<file path="config.mk">
export PLATFORM = ihp-sg13g2
export DESIGN_NAME = spart_bus_arbiter
export DESIGN_NICKNAME = d
export VERILOG_FILES = /design/src/rtl/spart_bus_arbiter.sv
export SDC_FILE = /design/constraint.sdc
export NUM_CORES = 1
export LEC_CHECK = 0
export ABC_AREA = 0
export BUFFER_PORTS_ARGS = -buffer_cell sg13g2_buf_4
export CAP_MARGIN = 30
export CORE_UTILIZATION = 47
export CTS_BUF_LIST = sg13g2_buf_16
export DETAILED_ROUTE_END_ITERATION = 8
export MAX_ROUTING_LAYER = Metal4
export PLACE_DENSITY = 0.82
export SYNTH_ARGS = -nofsm -noshare
export SYNTH_HDL_FRONTEND = slang
export SYNTH_SLANG_ARGS = --single-unit
export TNS_END_PERCENT = 50
</file>
<file path="constraint.sdc">
create_clock -name clk -period 1.49 [get_ports clk]
set_clock_uncertainty 0.15 [all_clocks]
set_input_delay 0.447 -clock clk [delete_from_list [all_inputs] [get_ports clk]]
set_output_delay 0.447 -clock clk [all_outputs]
set_load 0.02 [all_outputs]
</file>
<file path="src/rtl/spart_bus_arbiter.sv">
// Single owner of the SPART bus: programs the baud divisor after reset, then
// services RX reads (priority) and round-robin TX writes from two clients.
module spart_bus_arbiter #(
    parameter logic [15:0] BAUD_DIV = 16'd325
) (
    input  logic       clk,
    input  logic       rst,
    input  logic [1:0] tx_valid,
    input  logic [7:0] tx_data0,
    input  logic [7:0] tx_data1,
    output logic [1:0] tx_ready,
    output logic       rx_valid,
    output logic [7:0] rx_data,
    output logic       rx_owner,
    output logic       cfg_done,
    output logic       iocs,
    output logic       iorw,
    output logic [1:0] ioaddr,
    output logic [7:0] dbus_out,
    output logic       dbus_oe,
    input  logic [7:0] dbus_in,
    input  logic       rda,
    input  logic       tbr
);

    typedef enum logic [2:0] {CFG_LO, CFG_HI, IDLE, RD, WR, GAP} state_t;

    state_t state;
    logic   gnt;
    logic   last_gnt;
    logic   pick;

    // Both requesting: the client that did not win last time; otherwise the sole requester.
    always_comb begin
        pick = tx_valid[1];
        if (tx_valid == 2'b11) pick = ~last_gnt;
    end

    assign tx_ready = (state == WR) ? (gnt ? 2'b10 : 2'b01) : 2'b00;

    // Bus outputs are loaded on the edge that enters an access, so they are
    // valid for exactly the cycle spent in RD/WR (or the cycle after each CFG state).
    always_ff @(posedge clk or posedge rst) begin
        if (rst) begin
            state    <= CFG_LO;
            gnt      <= 1'b0;
            last_gnt <= 1'b1;
            iocs     <= 1'b0;
            iorw     <= 1'b0;
            ioaddr   <= 2'b00;
            dbus_out <= 8'h00;
            dbus_oe  <= 1'b0;
            rx_valid <= 1'b0;
            rx_data  <= 8'h00;
            rx_owner <= 1'b0;
            cfg_done <= 1'b0;
        end else begin
            iocs     <= 1'b0;
            iorw     <= 1'b0;
            ioaddr   <= 2'b00;
            dbus_out <= 8'h00;
            dbus_oe  <= 1'b0;
            rx_valid <= 1'b0;
            case (state)
                CFG_LO: begin
                    iocs     <= 1'b1;
                    ioaddr   <= 2'b10;
                    dbus_out <= BAUD_DIV[7:0];
                    dbus_oe  <= 1'b1;
                    state    <= CFG_HI;
                end
                CFG_HI: begin
                    iocs     <= 1'b1;
                    ioaddr   <= 2'b11;
                    dbus_out <= BAUD_DIV[15:8];
                    dbus_oe  <= 1'b1;
                    state    <= GAP;
                end
                IDLE: begin
                    // First IDLE after configuration only raises cfg_done; requests wait.
                    if (!cfg_done) begin
                        cfg_done <= 1'b1;
                    end else if (rda) begin
                        iocs  <= 1'b1;
                        iorw  <= 1'b1;
                        state <= RD;
                    end else if (tbr && (tx_valid != 2'b00)) begin
                        gnt      <= pick;
                        iocs     <= 1'b1;
                        dbus_out <= pick ? tx_data1 : tx_data0;
                        dbus_oe  <= 1'b1;
                        state    <= WR;
                    end
                end
                RD: begin
                    rx_data  <= dbus_in;
                    rx_valid <= 1'b1;
                    rx_owner <= last_gnt;
                    state    <= GAP;
                end
                WR: begin
                    last_gnt <= gnt;
                    state    <= GAP;
                end
                GAP:     state <= IDLE;
                default: state <= CFG_LO;
            endcase
        end
    end

endmodule

</file>
==> flow_summary_export.csv, run 1 <==
group,metric,value,unit
route,vias,1089,
clock_network,clk_pin_slew,0.02,ns
route,first_pass_iters,4,
hold_path,worstHoldPathCells,2,
synthesis,yosysWarnings,1,
synthesis,synth_cell_types,20,
timing,final-hold-violation-count,0,
layout,stdcell_area,0.00354,sq mm
timing,fin_crit_sh,93.5,%
layout,n_antenna_cell,0,
synthesis,synth_comb_area_leader,"simple AND/OR/NAND/NOR gates",
clock_network,cts-root-buf,"buf_16",
placed_design,port_buffers,55,
critical_path,r2r_setup_slack,0.16,ns
floorplanning,die_w,105,um
critical_path,reg2reg_from,"state[2]$_DFFE_PP0P_",
synthesis,syn_inst,111,
floorplanning,placementRows,18,
route,totalWireLength,5.23,mm
critical_path,rr_endpoint,"dbus_out[5]$_DFF_PP0_",
critical_path,cp.arrival,0.80,ns
floorplanning,die_h,105,um
synthesis,netlist_area,0.00228,sq mm
pwr,peakVddDrop,6.46,mV
pwr,power_density,1020,mW/mm^2
clock_network,clk_path_buf_depth,2,
clock_network,cts_made_buffers,9,
critical_path,crit_slowest_cell,"dfrbpq_1",
placed_design,gp_congestion,0.638,
grt,grt-ovfl-total,0,
clock_network,htree_levels,3,
hold_path,min_from,"rx_owner$_DFFE_PP0P_",
floorplanning,initial_core_util,48.4,%
floorplanning,ios,56,
timing,rsz0062_at_grt,"no",
critical_path,cp_cell_sequence,"nand2b_2 -> nor3_1 -> buf_4",
hold_path,min_to,"rx_owner$_DFFE_PP0P_",
floorplanning,core,0.00470,sq mm
timing,tightest_slew,0.246,ns
synthesis,post_synth_and_or_nand_nor_area_fraction,14.4,%
layout,fin_nets,215,
route,drc,0,
grt,grt_usage,10.1,%
route,drt_iter0_drc,46,
critical_path,critPathCaptureType,"output port",
timing,drv_fanout,0,
floorplanning,die_area,0.0109,sq mm
grt,grt_pass1_wl,8.42,mm
critical_path,slowest_delay,0.22,ns
grt,grt_max_degree,9,
timing,finalSetupViolations,0,
hold_path,min_path_type,"reg -> reg",
timing,fmax,718,MHz
critical_path,critPathRequiredTime,0.89,ns
critical_path,critPathLaunchType,"flop",
route,viasPerCell,5.85,
route,antenna_left,0,
synthesis,synth_nets,141,
timing,min_period,1.39,ns
synthesis,synth-seq-cells,29,
critical_path,worst-r2r-cell-count,5,
clock_network,cts.sinks,29,
critical_path,crit_path_max_fanout,7,
synthesis,synthXorXnorAreaFrac,0,%
timing,slew_headroom,90.2,%
pwr,leakage,111,nW
critical_path,critPathBufInv,1,
layout,synthToLayoutAreaGrowth,55.4,%
pwr,power,3.60,mW
grt,antenna_found_initial,0,
timing,final-max-slew-violation-count,0,
synthesis,seq_area_frac_synth,62.4,%
flow_run,maxCapViolCount,0,
floorplanning,nWellTaps,0,
synthesis,syn-mean-instance-area,20.5,sq um
clock_network,insertion_delay,0.15,ns
critical_path,crit_type,"reg -> out",
run_status,status,"complete, no violations",
critical_path,cp_top_family,"simple AND/OR/NAND/NOR gates",
timing,fin_setup_tns,0,ns
clock_network,cts_tree,"built",
synthesis,synth_compound_area_share,10.8,%
grt,grt_pass1_vias,1146,
layout,fill_cells,192,
placed_design,hpwlAfterDp,4.01,mm
route,wl_per_cell,28.1,um
layout,layout-drive-gt1-share,36.0,%
synthesis,muxShareOfSynthArea,7.97,%
placed_design,place_area,0.00310,sq mm
## stage by stage
step	util [%]	setup WS, ns	hold WS [ns]	instances
2_1_floorplan	-	0.185	0.132	111
3_3_place_gp	65.9	0.136	0.128	174
3_5_place_dp	65.9	0.0683	0.128	174
4_1_cts	74.9	0.0160	0.158	186
5_1_grt	75.2	0.00987	0.183	186
6_report	75.2	0.0966	0.159	186
## state kept, by name (all words and copies together), names as in the netlist
signal	flops
cfg_done	1
dbus_oe	1
dbus_out	8
gnt	1
ioaddr	2
iocs	1
iorw	1
last_gnt	1
rx_data	8
rx_owner	1
rx_valid	1
state	3
## worst register-to-register path: cells and delay by family (launching register included)
family,cells,stage delay (ns)
AOI/OAI and AO/OA,1,0.14
and+or+nand+nor,2,0.41
DFF,1,0.18
buffers and inverters,2,0.30
## logic make-up after synthesis
group | count (synthesis)
AOI/OAI and AO/OA | 26
buffers and inverters | 11
DFF | 29
muxes | 10
and+or+nand+nor | 35
## synthesized netlist by cell type
master,number,area (sq um)
nor2_1,2,14.5
buf_1,3,21.8
buf_8,2,47.2
or4_1,1,14.5
a22oi_1,3,32.5
nand3_1,5,45.4
and2_1,5,45.4
inv_1,6,32.7
nand2b_2,1,14.5
a21oi_1,9,81.6
o21ai_1,13,118
nand2_1,3,21.8
mux2_1,10,181
or2_1,3,27.2
nand2b_1,7,63.5
nor3_1,5,45.4
nor2b_1,1,9.07
dfrbpq_1,29,1420
a21o_1,1,12.7
nand3b_1,2,25.4
## cell usage in the layout, fill, tap and decap left out, types with 2 or more instances in the layout
| master | netlist | routed |
|---|---|---|
| nor3_1 | 5 | 4 |
| buf_4 | 0 | 55 |
| nor2_1 | 2 | 2 |
| nand2b_1 | 7 | 6 |
| nand3b_1 | 2 | 2 |
| dfrbpq_1 | 29 | 29 |
| nand3_1 | 5 | 5 |
| and2_1 | 5 | 5 |
| o21ai_1 | 13 | 13 |
| a21oi_1 | 9 | 9 |
| mux2_1 | 10 | 10 |
| nand2b_2 | 1 | 2 |
| buf_16 | 0 | 9 |
| nand2_1 | 3 | 3 |
| inv_1 | 6 | 9 |
| buf_1 | 3 | 13 |
| or2_1 | 3 | 3 |
| a22oi_1 | 3 | 3 |
## report_power, final
| group | switching (mW) | internal [mW] |
|---|---|---|
| Sequential | 0.110 | 1.43 |
| Combinational | 0.416 | 0.456 |
| Clock | 0.301 | 0.881 |
## cell type report
class	count	area, sq um	share of cell area (%)
flip-flops and latches	29	1420	40.2
multi-input cells	71	766	21.7
inverters	6	32.7	0.924
clock buffers	9	408	11.5
clock inverters	3	16.3	0.462
repair buffers	68	893	25.2
## per-layer routing
layer / wire length (um) / global-route usage, % / up-vias
Metal1: - / - / 557
Metal2: 3050 / 20.4 / 517
Metal3: 2100 / 9.86 / 15
Metal4: 86 / 0 / 0
Metal5: 0 / - / -
## worst max path at each step
stage,slack [ns],start,end,depth (start not counted)
floorplan,0.18,rst,cfg_done$_DFFE_PP0P_,1
global route,0.01,state[1]$_DFFE_PP0P_,tx_ready[1],3
finish,0.1,state[1]$_DFFE_PP0P_,tx_ready[1],3
detailed placement,0.07,rda,dbus_out[5]$_DFF_PP0_,5
global placement,0.14,rda,dbus_out[0]$_DFF_PP0_,5
CTS,0.02,state[1]$_DFFE_PP0P_,tx_ready[0],3
## timing repair
item	in CTS	in global routing
resized for setup	0	2
setup buffers	0	0
endpoints found under the setup margin	0	2
hold buffers	0	0
hold endpoints to repair	0	0
Note: power is estimated with default switching activity, not from simulation.
==> run 2, diff against run 1 <==
==> constraint.sdc (replaced) <==
create_clock -name clk -period 1.52 [get_ports clk]
set_clock_uncertainty 0.15 [all_clocks]
set_input_delay 0.456 -clock clk [delete_from_list [all_inputs] [get_ports clk]]
set_output_delay 0.456 -clock clk [all_outputs]
set_load 0.02 [all_outputs]
==> flow_summary_export.csv, run 2 (synthesis gave the netlist of run 1 again) <==
group,metric,value,unit
run_status,status,"complete, no violations",
route,antenna_left,0,
timing,slew_headroom,90.3,%
flow_run,maxCapViolCount,0,
pwr,peakVddDrop,4.49,mV
critical_path,critPathLaunchType,"flop",
layout,synthToLayoutAreaGrowth,55.2,%
route,wl_metal4,31,um
clock_network,htree_levels,3,
layout,n_antenna_cell,0,
route,drt_iter0_drc,20,
grt,grt-ovfl-total,0,
timing,rsz0062_at_grt,"no",
timing,hold_ws,0.163,ns
timing,drv_fanout,0,
critical_path,critPathCaptureType,"output port",
critical_path,crit_path_max_fanout,7,
clock_network,insertion_delay,0.15,ns
timing,final-max-slew-violation-count,0,
layout,final_common_cell,"buf_4",
clock_network,cts_tree,"built",
route,viasPerCell,5.76,
hold_path,min_path_type,"reg -> reg",
layout,final_cells,186,
route,drc,0,
route,wl_per_cell,27.0,um
clock_network,cts_made_buffers,9,
critical_path,critPathRequiredTime,0.91,ns
timing,fin_setup_tns,0,ns
timing,min_period,1.44,ns
route,drt-metal2-wl,2.91,mm
layout,fill_cells,206,
pwr,power_density,993,mW/mm^2
clock_network,cts.sinks,29,
critical_path,cp.arrival,0.83,ns
pwr,leakage,108,nW
clock_network,cts-root-buf,"buf_16",
layout,final_cell_mix,"buf_4 (55), dfrbpq_1 (29), o21ai_1 (13), buf_1 (13), mux2_1 (10)",
grt,grt_usage,9.52,%
grt,grt_pass1_vias,1133,
floorplanning,placementRows,18,
floorplanning,nWellTaps,0,
timing,tightest_slew,0.243,ns
floorplanning,ios,56,
grt,antenna_found_initial,0,
grt,grt_pass1_wl,7.98,mm
floorplanning,initial_core_util,48.4,%
layout,layout-drive-gt1-share,35.5,%
route,first_pass_iters,4,
layout,fin_nets,215,
floorplanning,die_w,105,um
floorplanning,die_h,105,um
route,totalWireLength,5.01,mm
timing,fin_crit_sh,94.5,%
floorplanning,die_area,0.0109,sq mm
clock_network,clk_path_buf_depth,2,
clock_network,cts_setup_buffers,0,
timing,finalSetupViolations,0,
placed_design,placedCellCount,174,
grt,grt_max_degree,9,
floorplanning,core,0.00470,sq mm
route,vias,1072,
layout,top_regs,"dbus_out x8, rx_data x8, state x3",
clock_network,clk_pin_slew,0.02,ns
route,wl_metal3,2.07,mm
timing,final-hold-violation-count,0,
placed_design,hpwlAfterDp,4.05,mm
timing,fmax,696,MHz
placed_design,gp_congestion,0.637,
placed_design,port_buffers,55,
critical_path,crit_type,"reg -> out",
[run 2: repair_timing]
action,4_1_cts,5_1_grt
hold buffers,0,0
endpoints found under the setup margin,0,1
gates resized for setup,0,1
[run 2: worst paths after layout]
kind,start,to,slack [ns],cells after the start
max,state[1]$_DFFE_PP0P_,tx_ready[1],0.08,3
min in group asynchronous,rst,rx_valid$_DFF_PP0_,0.42,2
min reg2reg,rx_owner$_DFFE_PP0P_,rx_owner$_DFFE_PP0P_,0.16,2
max in group asynchronous,rst,gnt$_DFFE_PP0P_,0.48,3
max reg2reg,state[2]$_DFFE_PP0P_,dbus_out[2]$_DFF_PP0_,0.25,5
min,rx_owner$_DFFE_PP0P_,rx_owner$_DFFE_PP0P_,0.16,2
[run 2: layout make-up]
class                      instances  area, sq um  area share, %
clock buffer                       9          408           11.6
inverter                           6         32.7          0.925
clock inverter                     3         16.3          0.462
multi-input combinational         71          760           21.5
timing repair buffer              68          893           25.3
sequential                        29         1420           40.2
[run 2: metrics by stage]
step | total power, mW | cell area, sq um | setup slack [ns] | util [%]
5_1_grt | 3.64 | 3530 | 0.0150 | 75.1
2_1_floorplan | 1.94 | 2280 | 0.206 | -
6_report | 3.51 | 3530 | 0.0832 | 75.1
3_3_place_gp | 2.33 | 3100 | 0.156 | 65.9
3_5_place_dp | 2.36 | 3100 | 0.101 | 65.9
4_1_cts | 3.53 | 3520 | 0.0180 | 74.9
[run 2: worst max-delay path, stage by stage, from the launching register on]
cell	delay, ns
dfrbpq_1	0.22
nand2b_1	0.19
nor3_1	0.12
buf_4	0.14
[run 2: per-layer routing]
layer   vias up  global-route usage, %  part of all wire, %
Metal1      557                      -                    -
Metal2      509                   18.6                   58
Metal3        6                   9.86                   41
Metal4        0                      0                 0.62
Metal5        -                      -                    0
[run 2: power breakdown]
group / internal, mW / switching (mW)
Sequential: 1.40 / 0.106
Combinational: 0.444 / 0.402
Clock: 0.863 / 0.286
Total: 2.71 / 0.794
